--- src/rtl/wide_fetch_if.sv ---
// wide_fetch_if: memory-side read port and instruction-queue dequeue port of the wide fetch unit.
interface wide_fetch_if #(
    parameter int unsigned FETCH_WIDTH = 2
);
    logic [31:0]               ufp_addr;
    logic [4*FETCH_WIDTH-1:0]  ufp_rmask;
    logic [4*FETCH_WIDTH-1:0]  ufp_wmask;
    logic [32*FETCH_WIDTH-1:0] ufp_wdata;
    logic [32*FETCH_WIDTH-1:0] ufp_rdata;
    logic                      ufp_resp;
    logic                      dequeue;
    logic                      is_empty;
    logic [31:0]               dequeue_pc;
    logic [32*FETCH_WIDTH-1:0] dequeue_inst;
    logic [FETCH_WIDTH-1:0]    dequeue_valid;
    logic                      flush;
    logic [31:0]               pc_new;

    // Fetch unit side.
    modport master (
        output ufp_addr, ufp_rmask, ufp_wmask, ufp_wdata,
        input  ufp_rdata, ufp_resp,
        input  dequeue, flush, pc_new,
        output is_empty, dequeue_pc, dequeue_inst, dequeue_valid
    );

    // Memory / decode side.
    modport slave (
        input  ufp_addr, ufp_rmask, ufp_wmask, ufp_wdata,
        output ufp_rdata, ufp_resp,
        output dequeue, flush, pc_new,
        input  is_empty, dequeue_pc, dequeue_inst, dequeue_valid
    );
endinterface

--- src/rtl/wide_fetch.sv ---
// wide_fetch: fetches FETCH_WIDTH-instruction blocks into a QUEUE_DEPTH-entry queue.
// Optional macro FETCH_HOLD_EN: issue even when full; a response that finds the
// queue full is parked in a hold register (WAIT state) until space frees up.
module wide_fetch #(
    parameter int unsigned FETCH_WIDTH = 2,
    parameter int unsigned QUEUE_DEPTH = 16,
    parameter logic [31:0] PC_RESET    = 32'h1ECEB000
) (
    input  logic         clk,
    input  logic         rst,
    wide_fetch_if.master bus
);
    localparam int unsigned BLK_BYTES  = 4 * FETCH_WIDTH;
    localparam int unsigned INST_W     = 32 * FETCH_WIDTH;
    localparam int unsigned MASK_W     = 4 * FETCH_WIDTH;
    localparam int unsigned PTR_W      = $clog2(QUEUE_DEPTH);
    localparam int unsigned CNT_W      = PTR_W + 1;
    localparam logic [31:0] ALIGN_MASK = ~32'(BLK_BYTES - 1);
    localparam logic [31:0] LANE_MASK  = 32'(FETCH_WIDTH - 1);

    typedef struct packed {
        logic [31:0]            pc;
        logic [INST_W-1:0]      inst;
        logic [FETCH_WIDTH-1:0] valid;
    } entry_t;

`ifdef FETCH_HOLD_EN
    typedef enum logic [1:0] {IDLE, REQ, DRAIN, WAIT} state_t;
`else
    typedef enum logic [1:0] {IDLE, REQ, DRAIN} state_t;
`endif

    state_t           state, state_nx;
    logic [31:0]      pc_r, pc_aligned, lane_off;
    logic [CNT_W-1:0] count;
    logic [PTR_W-1:0] head, tail;
    entry_t           mem [QUEUE_DEPTH];
    entry_t           new_entry, enq_entry;
    logic             full, empty, deq, enq, pc_adv, issue_c, issue_ok;
`ifdef FETCH_HOLD_EN
    entry_t           hold_q;
    logic             hold_load;
`endif

    assign pc_aligned = pc_r & ALIGN_MASK;
    assign full       = (count == CNT_W'(QUEUE_DEPTH));
    assign empty      = (count == '0);
    assign deq        = bus.dequeue && !empty && !bus.flush;

`ifdef FETCH_HOLD_EN
    assign issue_ok = 1'b1;
`else
    assign issue_ok = !full;
`endif

    // Build the entry for an arriving block; lanes below the PC's lane are invalid.
    always_comb begin
        lane_off        = (pc_r >> 2) & LANE_MASK;
        new_entry.pc    = pc_aligned;
        new_entry.inst  = bus.ufp_rdata;
        new_entry.valid = '0;
        for (int unsigned i = 0; i < FETCH_WIDTH; i++) begin
            new_entry.valid[i] = (32'(i) >= lane_off);
        end
    end

    // Next-state and control decode.
    always_comb begin
        state_nx  = state;
        issue_c   = 1'b0;
        enq       = 1'b0;
        enq_entry = new_entry;
        pc_adv    = 1'b0;
`ifdef FETCH_HOLD_EN
        hold_load = 1'b0;
`endif
        case (state)
            IDLE: begin
                if (!bus.flush && issue_ok) begin
                    issue_c  = 1'b1;
                    state_nx = REQ;
                end
            end
            REQ: begin
                if (bus.ufp_resp) begin
                    state_nx = IDLE;
                    if (!bus.flush) begin
                        pc_adv = 1'b1;
                        if (!full) begin
                            enq = 1'b1;
                        end
`ifdef FETCH_HOLD_EN
                        else begin
                            hold_load = 1'b1;
                            state_nx  = WAIT;
                        end
`endif
                    end
                end else if (bus.flush) begin
                    state_nx = DRAIN;
                end
            end
            DRAIN: begin
                if (bus.ufp_resp) begin
                    state_nx = IDLE;
                end
            end
`ifdef FETCH_HOLD_EN
            WAIT: begin
                if (bus.flush) begin
                    state_nx = IDLE;
                end else if (!full) begin
                    enq       = 1'b1;
                    enq_entry = hold_q;
                    state_nx  = IDLE;
                end
            end
`endif
            default: state_nx = IDLE;
        endcase
        if (rst) begin
            state_nx = IDLE;
            issue_c  = 1'b0;
            enq      = 1'b0;
            pc_adv   = 1'b0;
`ifdef FETCH_HOLD_EN
            hold_load = 1'b0;
`endif
        end
    end

    // State register.
    always_ff @(posedge clk) begin
        if (rst) begin
            state <= IDLE;
        end else begin
            state <= state_nx;
        end
    end

    // PC, queue pointers and occupancy count.
    always_ff @(posedge clk) begin
        if (rst) begin
            pc_r  <= PC_RESET;
            count <= '0;
            head  <= '0;
            tail  <= '0;
        end else if (bus.flush) begin
            pc_r  <= bus.pc_new;
            count <= '0;
            head  <= '0;
            tail  <= '0;
        end else begin
            if (pc_adv) begin
                pc_r <= pc_aligned + 32'(BLK_BYTES);
            end
            if (enq) begin
                tail <= tail + PTR_W'(1);
            end
            if (deq) begin
                head <= head + PTR_W'(1);
            end
            count <= count + CNT_W'(enq) - CNT_W'(deq);
        end
    end

    // Queue storage write.
    always_ff @(posedge clk) begin
        if (enq) begin
            mem[tail] <= enq_entry;
        end
    end

`ifdef FETCH_HOLD_EN
    // Hold register for a block that arrived while the queue was full.
    always_ff @(posedge clk) begin
        if (rst || bus.flush) begin
            hold_q <= '0;
        end else if (hold_load) begin
            hold_q <= new_entry;
        end
    end
`endif

    assign bus.ufp_addr      = pc_aligned;
    assign bus.ufp_rmask     = {MASK_W{issue_c}};
    assign bus.ufp_wmask     = '0;
    assign bus.ufp_wdata     = '0;
    assign bus.is_empty      = rst | empty;
    assign bus.dequeue_pc    = mem[head].pc;
    assign bus.dequeue_inst  = mem[head].inst;
    assign bus.dequeue_valid = mem[head].valid;
endmodule

--- src/flat_wrapper.sv ---
// flat-port wrapper written by rule: the top's interface ports become plain ports
module wide_fetch_flat 
#(
    parameter int unsigned FETCH_WIDTH = 2,
    parameter int unsigned QUEUE_DEPTH = 16,
    parameter logic [31:0] PC_RESET    = 32'h1ECEB000
)
  (clk, rst, bus_ufp_addr, bus_ufp_rmask, bus_ufp_wmask, bus_ufp_wdata, bus_ufp_rdata, bus_ufp_resp, bus_dequeue, bus_flush, bus_pc_new, bus_is_empty, bus_dequeue_pc, bus_dequeue_inst, bus_dequeue_valid);
  wide_fetch_if #(.FETCH_WIDTH(FETCH_WIDTH)) bus_i ();
  input  logic clk;
  input  logic rst;
  output wire logic [$bits(bus_i.ufp_addr)-1:0] bus_ufp_addr;
  output wire logic [$bits(bus_i.ufp_rmask)-1:0] bus_ufp_rmask;
  output wire logic [$bits(bus_i.ufp_wmask)-1:0] bus_ufp_wmask;
  output wire logic [$bits(bus_i.ufp_wdata)-1:0] bus_ufp_wdata;
  input wire logic [$bits(bus_i.ufp_rdata)-1:0] bus_ufp_rdata;
  input wire logic [$bits(bus_i.ufp_resp)-1:0] bus_ufp_resp;
  input wire logic [$bits(bus_i.dequeue)-1:0] bus_dequeue;
  input wire logic [$bits(bus_i.flush)-1:0] bus_flush;
  input wire logic [$bits(bus_i.pc_new)-1:0] bus_pc_new;
  output wire logic [$bits(bus_i.is_empty)-1:0] bus_is_empty;
  output wire logic [$bits(bus_i.dequeue_pc)-1:0] bus_dequeue_pc;
  output wire logic [$bits(bus_i.dequeue_inst)-1:0] bus_dequeue_inst;
  output wire logic [$bits(bus_i.dequeue_valid)-1:0] bus_dequeue_valid;
  assign bus_ufp_addr = bus_i.ufp_addr;
  assign bus_ufp_rmask = bus_i.ufp_rmask;
  assign bus_ufp_wmask = bus_i.ufp_wmask;
  assign bus_ufp_wdata = bus_i.ufp_wdata;
  assign bus_i.ufp_rdata = bus_ufp_rdata;
  assign bus_i.ufp_resp = bus_ufp_resp;
  assign bus_i.dequeue = bus_dequeue;
  assign bus_i.flush = bus_flush;
  assign bus_i.pc_new = bus_pc_new;
  assign bus_is_empty = bus_i.is_empty;
  assign bus_dequeue_pc = bus_i.dequeue_pc;
  assign bus_dequeue_inst = bus_i.dequeue_inst;
  assign bus_dequeue_valid = bus_i.dequeue_valid;
  wide_fetch #(.FETCH_WIDTH(FETCH_WIDTH), .QUEUE_DEPTH(QUEUE_DEPTH), .PC_RESET(PC_RESET)) u_core (.clk(clk), .rst(rst), .bus(bus_i));
endmodule
--- config.mk ---
export PLATFORM = asap7
export DESIGN_NAME = wide_fetch_flat
export DESIGN_NICKNAME = d
export VERILOG_FILES = /design/src/rtl/wide_fetch_if.sv /design/src/rtl/wide_fetch.sv /design/src/flat_wrapper.sv
export SDC_FILE = /design/constraint.sdc
export NUM_CORES = 1
export LEC_CHECK = 0
export ABC_AREA = 1
export BUFFER_PORTS_ARGS = -buffer_cell BUFx2_ASAP7_75t_R
export CORE_ASPECT_RATIO = 1.75
export CORE_UTILIZATION = 45
export CORNER = WC
export DETAILED_ROUTE_END_ITERATION = 8
export PLACE_DENSITY_LB_ADDON = 0.3
export SYNTH_ARGS = -nofsm -noshare
export SYNTH_HDL_FRONTEND = slang
export SYNTH_SLANG_ARGS = --single-unit
export TNS_END_PERCENT = 30
--- constraint.sdc ---
# times in ps, capacitances in fF
create_clock -name clk -period 936 [get_ports clk]
set_input_delay 46.8 -clock clk [delete_from_list [all_inputs] [get_ports clk]]
set_output_delay 46.8 -clock clk [all_outputs]
set_load 2 [all_outputs]
=== Word-level counts from Yosys, hierarchy flattened ===
Memory sizes are Yosys's and may differ from the RTL's. A register that Yosys moved wholly into a read port is not among the register bits.
Cells that the tools add are included.

* Flip-flop bits (word level): 47
* Memory bits (writable): 1520
* Bits of input ports: 101
* Output and inout port bits: 211
* Word-level logic and storage cells: 54
* Memories kept: 1

{| class="wikitable"
|+ Memory list
! memory !! words !! bits a word !! rd ports !! clocked after memory_dff !! write ports !! line !! text
|-
| u_core.mem || 16 || 95 || 1 || 1 || 1 || wide_fetch.sv:37 || <nowiki>entry_t mem [QUEUE_DEPTH];</nowiki>
|}

* Add/sub/neg operators: 5
* $lt $le $gt $ge: 2
* Equal/unequal tests: 6
* Multiplexer cells: 23
* Bitwise logic cells: 1
* Reduce and logical (&&, ||, !) cells: 11

{| class="wikitable"
|+ Operators with widths
! kind !! count
|-
| two-way mux 32 bit || 2
|-
| adder 32 x 4 -> 32 bit (second input constant) || 1
|-
| two-way mux 1 bit || 14
|-
| adder 4 x 1 -> 4 bit (second input constant) || 2
|-
| two-way mux 2 bit || 4
|-
| two-way mux 4 bit || 2
|-
| case mux 2 bit (3 select lines) || 1
|-
| adder 5 x 1 -> 5 bit || 1
|-
| equality test 5 bit (second input constant) || 1
|-
| logical NOT 5 bit || 1
|-
| subtractor 5 x 1 -> 5 bit || 1
|-
| logical AND 1 bit || 3
|-
| logical NOT 1 bit || 3
|-
| inequality test 3 bit (second input constant) || 1
|-
| AND reduction 3 bit || 1
|-
| equality test 2 x 1 -> 1 bit (second input constant) || 1
|-
| equality test 2 bit (second input constant) || 1
|-
| >= comparator 1 bit (first input constant) || 2
|-
| logical NOT 2 bit || 1
|-
| inequality test 2 x 1 -> 1 bit (second input constant) || 1
|-
| inequality test 2 bit (second input constant) || 1
|-
| nonzero test 2 bit || 1
|-
| OR reduction 2 bit || 1
|-
| OR 1 bit || 1
|}

=== Logic depth before layout (Yosys ltp) ===
Gate-level depths: netlist of run 1.

* Word-level depth: 8
* Depth in mapped cells: 14

=== Worst setup path before layout of run 1 ===
OpenSTA, ideal clock, no wires.

* Kind: register to register
* Start: register u_core.count[2]
* End: register u_core.count[4]
* Library setup time: 29.6 ps
* Data arrival time: 513.0 ps
* Slack: 393.4 ps
* Cell stages (with the launch flop): 13
* Buffers on the path: 0
* Period minus slack after synthesis: 542.6 ps
* Cell sequence: DFFHQNx1 -> AND4x1 -> AOI21x1 -> AND2x2 -> NOR2x1 -> NOR2x1 -> INVx1 -> FAx1 -> INVx1 -> NOR2x1 -> AO32x1 -> NAND2x1 -> AND3x1

* Longest elaborated chain between the ends: 8
* Elaborated cells on any way between the ends: 12
* Those cells by class: 2 x add/sub; 1 x eq/ne; 5 x mux; 4 x reduce/logical

{| class="wikitable"
|+ RTL lines
! item !! line !! text
|-
| start, declared || wide_fetch.sv:35 || <nowiki>logic [CNT_W-1:0] count;</nowiki>
|-
| start signal, assigned || wide_fetch.sv:163 || <nowiki>count <= count + CNT_W'(enq) - CNT_W'(deq);</nowiki>
|-
| equality test 5 bit || wide_fetch.sv:46 || <nowiki>assign full = (count == CNT_W'(QUEUE_DEPTH));</nowiki>
|-
| two-way mux 1 bit || wide_fetch.sv:89 || <nowiki>if (!full) begin</nowiki>
|-
| two-way mux 1 bit || wide_fetch.sv:87 || <nowiki>if (!bus.flush) begin</nowiki>
|-
| two-way mux 1 bit || wide_fetch.sv:85 || <nowiki>if (bus.ufp_resp) begin</nowiki>
|-
| two-way mux 1 bit || wide_fetch.sv:77 || <nowiki>case (state)</nowiki>
|-
| two-way mux 1 bit || wide_fetch.sv:121 || <nowiki>if (rst) begin</nowiki>
|-
| adder 5 x 1 -> 5 bit || wide_fetch.sv:163 ||
|-
| subtractor 5 x 1 -> 5 bit (*) || wide_fetch.sv:163 ||
|}

Mark *: on every way between the ends. The rest lies on a longest branch, timed or not.
A chain may end at the register's enable or synchronous reset.

==> impl_metrics.tcl, run 1 <==
set metrics [dict create \
    worstPathRequired_ps 889 \
    cts_setup_buffers 0 \
    combPwrFrac_pct 10.1 \
    die_w_um 38.1 \
    synthTopCellsByArea "DFFHQNx1, AO21x1, NOR2x1" \
    insertion_delay_ps 140 \
    clkPwrFrac_pct 41.1 \
    synthToLayoutAreaGrowth_pct 4.79 \
    wl_per_cell_um 2.83 \
    final.setup.tns_ps 0 \
    clkSlewWorstSetupHoldPaths_ps 25 \
    first_global_vias 63400 \
    ctsLongestPathBuffers 3 \
    synth_area_um2 1030 \
    cp_max_fo 29 \
    hold_buffers 240 \
    cts_sinks 1553 \
    cp_slowest_stage_delay_ps 167 \
    cp-end-kind "primary output" \
    cp_cell_sequence "INVx4 > BUFx6f > BUFx5 > AO21x1 > AO21x1 > AND3x1 > NOR2x1 > AO32x1 > BUFx2" \
    htree_levels 3 \
    cts_made_buffers 79 \
    drc 0 \
    status "finished clean" \
    cp-start-kind "register" \
    p_switching_mw 0.732 \
    hpwl_um 14400 \
    cp.depth 9 \
    fin_ws_ps 53.5 \
    seq_area_frac_synth_pct 44.1 \
    setup_viol 0 \
    synth_cell_type_count 36 \
    io_buffers 230 \
    grt.total_usage_pct 11.3 \
    worstPathBufferInverterCount 4 \
    cts-resized-gates 0 \
    cp_common_cell "AO21x1" \
    dr.pass1.iters 4 \
    min_path_type "in2reg" \
    fmax_ghz 1.13 \
    drv_cap 0 \
    netlist_instances 7941 \
    min_path_cells 4 \
    hold_violations 0 \
    drt_wl_total_um 24000 \
    path_class "reg2out" \
    finalMaxSlewViolations 0 \
    synth_top_cell_area_share_pct 44.1 \
    die_y_um 65.2 \
    timing.final.crit_share_pct 94.3 \
    fill_cells 10800 \
    yosys.cell_count.top_type "AO21x1" \
    crit_arrival_ps 836 \
    vias 69000 \
    nets 7916 \
    layout-drive-gt1-share_pct 16.6 \
    cts_tree "done" \
    overflow 0 \
    fin_util_pct 47.5 \
    rsz0062_at_grt "no" \
    start_util_pct 45.3 \
    cts-root-buf "BUFx16f" \
    synth_seq_cells 1553 \
    drt_iter0_markers 1323 \
    synth_top_area_cell "DFFHQNx1" \
    core-area_um2 2270 \
    pin_count 312 \
    postRouteAntennaNets 0 \
    period_minus_slack_ps 883 \
    slowest_stage "DFFHQNx3" \
    p_int_mw 2.61 \
    gp_congestion 0.550 \
    hold_slack_ps 24.9 \
    synth_common_cells "AO21x1, DFFHQNx1, NOR2x1, BUFx2, AOI21x1" \
    grt_pass1_wl_um 36000 \
    syn_area_per_cell_um2 0.129 \
    slew_headroom_pct 11.4 \
    p_leak_nw 14400 \
    pre_cts_ws_ps 187 \
    worst_pin_slew_ps 283 \
    reg2regPathDepth 8 \
    p_seq_share_pct 48.8 \
    antenna_cells 0 \
    dieArea_um2 2490 \
    crit_family "buffers and inverters" \
    vias_per_cell 8.15 \
    ys.warnings.count 1 \
    grt_max_degree 86 \
    clock-skew-final_ps 15.9 \
    synthFlopType "DFFHQNx1" \
    async_flop_share_pct 0 \
    row_count 233 \
    cellPowerDensity_nw_per_um2 3110 \
    ir_drop_uv 1980 \
    swShare_pct 21.8 \
]
sequential cells by signal, indices dropped and copies added, names as in the netlist, named ones only:
name,cells
u_core.count,5
u_core.pc_r,30
u_core.mem,1504
u_core.state,2
u_core.head,4
u_core.tail,4
layout by cell type, fill, tap and decap left out, types with 30 or more instances in the layout:
cell,instances
AND3x1,86
AO21x1,2161
AO32x1,95
AOI21x1,531
BUFx2,557
BUFx24,87
BUFx3,32
BUFx5,38
BUFx6f,56
DFFHQNx1,1549
INVx1,62
NAND2x1,452
NAND3x1,30
NOR2x1,1229
OA21x2,422
OR3x1,265
TIELOx1,78
metal layers:
layer	vias to the layer above	track usage, %	routed length, µm
M1	26400	-	-
M2	38700	26.7	9220
M3	3590	24.3	12200
M4	279	1.93	2160
M5	2	1.58	411
M6	0	0	0
M7	-	0	0
kinds of logic after synthesis:
group | after synthesis | synth area share (%)
other | 2 | 0.00851
and+or+nand+nor | 2111 | 18.3
DFF | 1553 | 44.1
AOI/OAI and AO/OA | 3237 | 30.0
buffers and inverters | 1031 | 7.46
xor gates and xnor gates | 6 | 0.0936
adders and majority gates | 1 | 0.0199
metrics by stage:
stage	total power, mW	std cells	instance area (µm²)
floorplan	1.97	8018	1030
global placement	2.02	8076	1010
detailed placement	2.02	8076	1010
CTS	3.37	8462	1080
global route	3.43	8462	1080
finish	3.35	8462	1080
layout make-up:
cell class | count | area [µm²] | share of cell area [%]
timing repair buffer | 676 | 55.5 | 5.15
multi-input combinational | 5355 | 498 | 46.2
clock inverter | 24 | 3.16 | 0.294
sequential | 1553 | 453 | 42.1
inverter | 70 | 3.30 | 0.306
clock buffer | 122 | 43.5 | 4.04
tie | 79 | 3.46 | 0.321
tap | 583 | 17.0 | 1.58
final timing paths:
path | from | end | slack, ps
hold reg to reg | u_core.mem[7][92]$_DFFE_PP_ | u_core.mem[7][92]$_DFFE_PP_ | 97
setup / recovery | register | bus_dequeue_inst[55] | 53
hold / removal | bus_ufp_rdata[18] | u_core.mem[14][20]$_DFFE_PP_ | 25
setup reg to reg | u_core.count[2]$_SDFF_PP0_ | u_core.mem[6][43]$_DFFE_PP_ | 200
worst reg2reg max path, stage delays in order, from the launching register on:
cell and delay, ps:
DFFHQNx1 110, AND4x1 76, NAND2x1 43, NAND2x2 50, OR3x1 80, INVx2 35
NAND2x2 130, BUFx5 122, OA21x2 64
power groups by stage:
stage	clock network (mW)	registers [mW]	logic, mW
final	1.38	1.64	0.340
after CTS	1.39	1.64	0.345
after global placement	0	1.69	0.329
after global routing	1.43	1.64	0.361
after detailed placement	0	1.69	0.329
after floorplan	0	1.69	0.280
No activity file was read; power rests on OpenSTA's default activity.
==> run 2: changes to the inputs <==
--- a/config.mk
+++ b/config.mk
@@ -8,7 +8,7 @@
 export ABC_AREA = 1
 export BUFFER_PORTS_ARGS = -buffer_cell BUFx2_ASAP7_75t_R
 export CORE_ASPECT_RATIO = 1.75
-export CORE_UTILIZATION = 45
+export CORE_UTILIZATION = 48
 export CORNER = WC
 export DETAILED_ROUTE_END_ITERATION = 8
 export PLACE_DENSITY_LB_ADDON = 0.3
==> impl_metrics.tcl, run 2 (synthesis gave the netlist of run 1 again) <==
set metrics [dict create \
    cts_made_buffers 79 \
    die_y_um 63.2 \
    slowest_stage "DFFHQNx3" \
    final_cell_mix "AO21x1, DFFHQNx1, NOR2x1" \
    clkSlewWorstSetupHoldPaths_ps 23 \
    postRouteAntennaNets 0 \
    layout-drive-gt1-share_pct 16.1 \
    antenna_cells 0 \
    r2r_start "u_core.count[2]$_SDFF_PP0_" \
    final_common_cell "AO21x1" \
    cp_max_fo 71 \
    fill_cells 10300 \
    hold_slack_ps 25.3 \
    timing.final.crit_share_pct 96.3 \
    cp_cell_sequence "BUFx6f > BUFx6f > AO21x1 > AO21x1 > AND3x1 > NOR2x1 > AO32x1 > BUFx2" \
    wl_m2_um 9060 \
    place_area_um2 1010 \
    wl_m4_um 2100 \
    p_switching_mw 0.717 \
    drv_cap 0 \
    crit_family "buffers and inverters" \
    clkPwrFrac_pct 39.9 \
    worstPathBufferInverterCount 3 \
    path_class "reg2out" \
    fin_area_um2 1070 \
    final.setup.tns_ps 0 \
    vias_per_cell 8.20 \
    finalPower_mw 3.28 \
    vias 68900 \
    worst_pin_slew_ps 296 \
    cellPowerDensity_nw_per_um2 3070 \
    cp-end-kind "primary output" \
    cts_tree "done" \
    largest_reg_flops 1504 \
    io_buffers 230 \
    first_global_vias 62800 \
    ctsLongestPathBuffers 3 \
    drc 0 \
    core-area_um2 2130 \
    setup_viol 0 \
    rrSetupSlack_ps 197 \
    cts_sinks 1553 \
    gp_congestion 0.556 \
    finalMaxSlewViolations 0 \
    rsz0062_at_grt "no" \
    row_count 226 \
    overflow 0 \
    period_minus_slack_ps 902 \
    wl_per_cell_um 2.83 \
    grt_max_degree 73 \
    cts-root-buf "BUFx16f" \
    grt.total_usage_pct 11.9 \
    whs_endpoint "u_core.pc_r[24]$_SDFFE_PP0P_" \
    combPwrFrac_pct 10.3 \
    start_util_pct 48.2 \
    rr_endpoint "u_core.mem[6][56]$_DFFE_PP_" \
    drt_wl_total_um 23800 \
    min_path_cells 6 \
    grt_pass1_wl_um 35500 \
    cp_slowest_stage_delay_ps 146 \
    fmax_ghz 1.11 \
    routed-wl-m3_um 12200 \
    p_leak_nw 14300 \
    p_seq_share_pct 49.8 \
    worstPathRequired_ps 889 \
    status "finished clean" \
    min_path_type "in2reg" \
    swShare_pct 21.8 \
    drt_iter0_markers 1345 \
    nets 7886 \
    synthToLayoutAreaGrowth_pct 4.16 \
    largest_register "u_core.mem" \
    cp-start-kind "register" \
    insertion_delay_ps 140 \
    die_w_um 37.0 \
    hold_violations 0 \
    crit_arrival_ps 855 \
    reg2regPathDepth 8 \
    htree_levels 3 \
    dr.pass1.iters 4 \
    p_int_mw 2.55 \
    hpwl_um 14100 \
    dieArea_um2 2340 \
    hold_start "bus_pc_new[24]" \
    clock-skew-final_ps 15.8 \
    slew_headroom_pct 7.54 \
    pre_cts_ws_ps 133 \
    fin_ws_ps 34.4 \
    ir_drop_uv 1710 \
    pin_count 312 \
    reg_top3 "u_core.mem (1504), u_core.pc_r (30), u_core.count (5)" \
]
[run 2: metrics by stage]
step	instances	util, %
finish	8407	50.2
global route	8407	50.2
CTS	8407	50.2
detailed placement	8046	47.4
floorplan	8018	-
global placement	8046	47.4
[run 2: worst max path at each step]
stage / from / to / cells after the start / slack (ps)
5_1_grt: register / bus_dequeue_inst[20] / 8 / 8
3_5_place_dp: bus_flush / u_core.count[4]$_SDFF_PP0_ / 15 / 133
3_3_place_gp: bus_flush / u_core.count[4]$_SDFF_PP0_ / 15 / 129
4_1_cts: register / bus_dequeue_inst[11] / 8 / 27
6_report: register / bus_dequeue_inst[11] / 8 / 34
2_1_floorplan: u_core.count[2]$_SDFF_PP0_ / u_core.count[4]$_SDFF_PP0_ / 12 / 393
[run 2: repair_timing]
item                                    4_1_cts  5_1_grt
resized for setup                             0        0
hold buffers                                223        0
hold endpoints to repair                   1070        0
setup buffers                                 0        0
endpoints found under the setup margin        0        0
[run 2: per-layer routing]
layer	global-route usage (%)	up-vias
M7	0	-
M2	28.1	38700
M3	26.0	3656
M6	0	0
M4	1.76	284
M5	1.62	2
M1	-	26300
[run 2: tightest hold or removal path: stages]
cell and delay (ps):
BUFx2 23, BUFx2 26, BUFx2 26, INVx1 10
AO221x1 37, AOI21x1 13
[run 2: final cells by class]
| class | count | area, µm² | area share [%] |
|---|---|---|---|
| Multi-Input combinational cell | 5355 | 498 | 46.5 |
| Sequential cell | 1553 | 453 | 42.3 |
| Timing Repair Buffer | 646 | 53.2 | 4.97 |
| Clock buffer | 122 | 41.2 | 3.85 |
| Tap cell | 566 | 16.5 | 1.54 |
| Tie cell | 79 | 3.46 | 0.323 |
| Inverter | 70 | 3.30 | 0.308 |
| Clock inverter | 16 | 1.72 | 0.161 |
[run 2: power groups by stage]
stage	combinational, mW	sequential (mW)	clock (mW)
finish	0.338	1.64	1.31
global route	0.357	1.64	1.36
CTS	0.342	1.64	1.32
detailed placement	0.327	1.69	0
global placement	0.326	1.69	0
floorplan	0.280	1.69	0
==> run 3: changes to the inputs <==
==> constraint.sdc (replaced) <==
# times in ps, capacitances in fF
create_clock -name clk -period 725 [get_ports clk]
set_input_delay 36.25 -clock clk [delete_from_list [all_inputs] [get_ports clk]]
set_output_delay 36.25 -clock clk [all_outputs]
set_load 2 [all_outputs]
==> impl_metrics.tcl, run 3 (synthesis gave the netlist of run 1 again) <==
set metrics [dict create \
    finalMaxSlewViolations 0 \
    path_class "reg2out" \
    multi_input_area_um2 498 \
    grt.total_usage_pct 11.9 \
    wl_per_cell_um 2.75 \
    start_util_pct 48.2 \
    final_common_cell "AO21x1" \
    cellPowerDensity_nw_per_um2 3950 \
    gp_congestion 0.555 \
    final_cell_mix "AO21x1, DFFHQNx1, NOR2x1" \
    drc 0 \
    cp-start-kind "register" \
    vias_per_cell 8.14 \
    place_area_um2 1020 \
    cp_max_fo 66 \
    hold_slack_ps 18.7 \
    worstPathRequired_ps 689 \
    htree_levels 3 \
    final.setup.tns_ps 0 \
    cp_cell_sequence "BUFx12f > BUFx12f > AO21x1 > AO21x1 > AND3x1 > NOR2x1 > AO32x1 > BUFx2" \
    crit_arrival_ps 683 \
    cts_made_buffers 80 \
    largest_register "u_core.mem" \
    io_buffers 230 \
    vias 69800 \
    fill_cells 10300 \
    cts_tree "done" \
    p_leak_nw 14800 \
    slowest_stage "DFFHQNx3" \
    drt_iter0_markers 1459 \
    insertion_delay_ps 146 \
    postRouteAntennaNets 0 \
    min_path_type "in2reg" \
    drv_cap 0 \
    die_y_um 63.2 \
    antenna_cells 0 \
    cts_sinks 1553 \
    synthToLayoutAreaGrowth_pct 6.02 \
    slew_headroom_pct 16.4 \
    largest_reg_flops 1504 \
    timing.final.crit_share_pct 99.2 \
    worstPathBufferInverterCount 3 \
    die_w_um 37.0 \
    worst_pin_slew_ps 268 \
    dr.pass1.iters 4 \
    rsz0062_at_grt "yes" \
    crit_family "buffers and inverters" \
    dp.cells 8113 \
    fin_util_pct 51.1 \
    clock-skew-final_ps 19.8 \
    cts-root-buf "BUFx16f" \
    row_count 226 \
    cp_slowest_stage_delay_ps 114 \
    drt_wl_total_um 23600 \
    hpwl_um 14400 \
    ir_drop_uv 2280 \
    fin_area_um2 1090 \
    setup_viol 0 \
    grt_max_degree 87 \
    core-area_um2 2130 \
    period_minus_slack_ps 719 \
    dieArea_um2 2340 \
    cp-end-kind "primary output" \
    status "finished clean" \
    fmax_ghz 1.39 \
    first_global_vias 63800 \
    overflow 0 \
    reg_top3 "u_core.mem (1504), u_core.pc_r (30), u_core.count (5)" \
    pin_count 312 \
    ctsLongestPathBuffers 3 \
    hold_violations 0 \
    clkSlewWorstSetupHoldPaths_ps 26 \
    layout-drive-gt1-share_pct 18.0 \
    final_cells 8582 \
    nets 8052 \
    grt_pass1_wl_um 35600 \
    regArea_um2 453 \
]
[run 3: changes by cell type in the layout (fill, tap and decap cells not counted), moves of 2 or more]
cell       change
BUFx24         +7
CKINVDCx8      +2
BUFx4f         +8
INVx8          +4
INVx4          -2
BUFx3          +3
BUFx12f        +7
BUFx10         +3
BUFx6f        +30
BUFx2        +132
INVx3          +6
BUFx5         -28
BUFx4          +2
[run 3: timing repair]
action,CTS,global route
resized for setup,47,46
hold buffers,320,0
setup buffers,1,0
hold endpoints to repair,1067,0
pin swaps,0,2
setup endpoints to repair,88,77
[run 3: final cells by class]
type,count,area share [%]
inverter,70,0.309
multi-input combinational,5355,45.7
clock inverter,25,0.240
sequential,1553,41.6
tap,566,1.51
timing repair buffer,811,6.38
clock buffer,123,3.95
tie,79,0.317
[run 3: tightest hold or removal path, cell delays in order]
cell and delay (ps):
BUFx2 23, BUFx2 26, BUFx2 27, NOR2x1 14, BUFx2 24, OR3x1 22
NOR2x1 13
[run 3: power breakdown]
group	switching [mW]	internal, mW
combinational	0.210	0.222
clock	0.697	1.06
sequential	0.0323	2.07
total	0.939	3.35
[run 3: metal layers]
metal | vias up | routed length [µm] | global-route usage, %
M1 | 26600 | - | -
M2 | 39200 | 8850 | 27.5
M3 | 3667 | 12300 | 26.2
M4 | 267 | 2070 | 1.81
M5 | 4 | 422 | 1.63
M6 | 0 | 4 | 0
M7 | - | 0 | 0
[run 3: final timing paths]
kind,from,endpoint,slack [ps],depth (start not counted)
worst min-delay path,bus_pc_new[5],u_core.pc_r[5]$_SDFFE_PP0P_,19,7
worst min register to register,u_core.mem[7][80]$_DFFE_PP_,u_core.mem[7][80]$_DFFE_PP_,97,2
worst max register to register,u_core.count[2]$_SDFF_PP0_,u_core.mem[8][65]$_DFFE_PP_,46,9
worst max-delay path,register,bus_dequeue_inst[51],6,8
[run 3: through the flow]
| step | total power [mW] | setup WS (ps) |
|---|---|---|
| final | 4.31 | 5.67 |
| after global routing | 4.40 | -12.6 |
| after CTS | 4.33 | -8.38 |
| after detailed placement | 2.60 | 84.8 |
| after global placement | 2.60 | 93.2 |
| after floorplan | 2.53 | 182 |
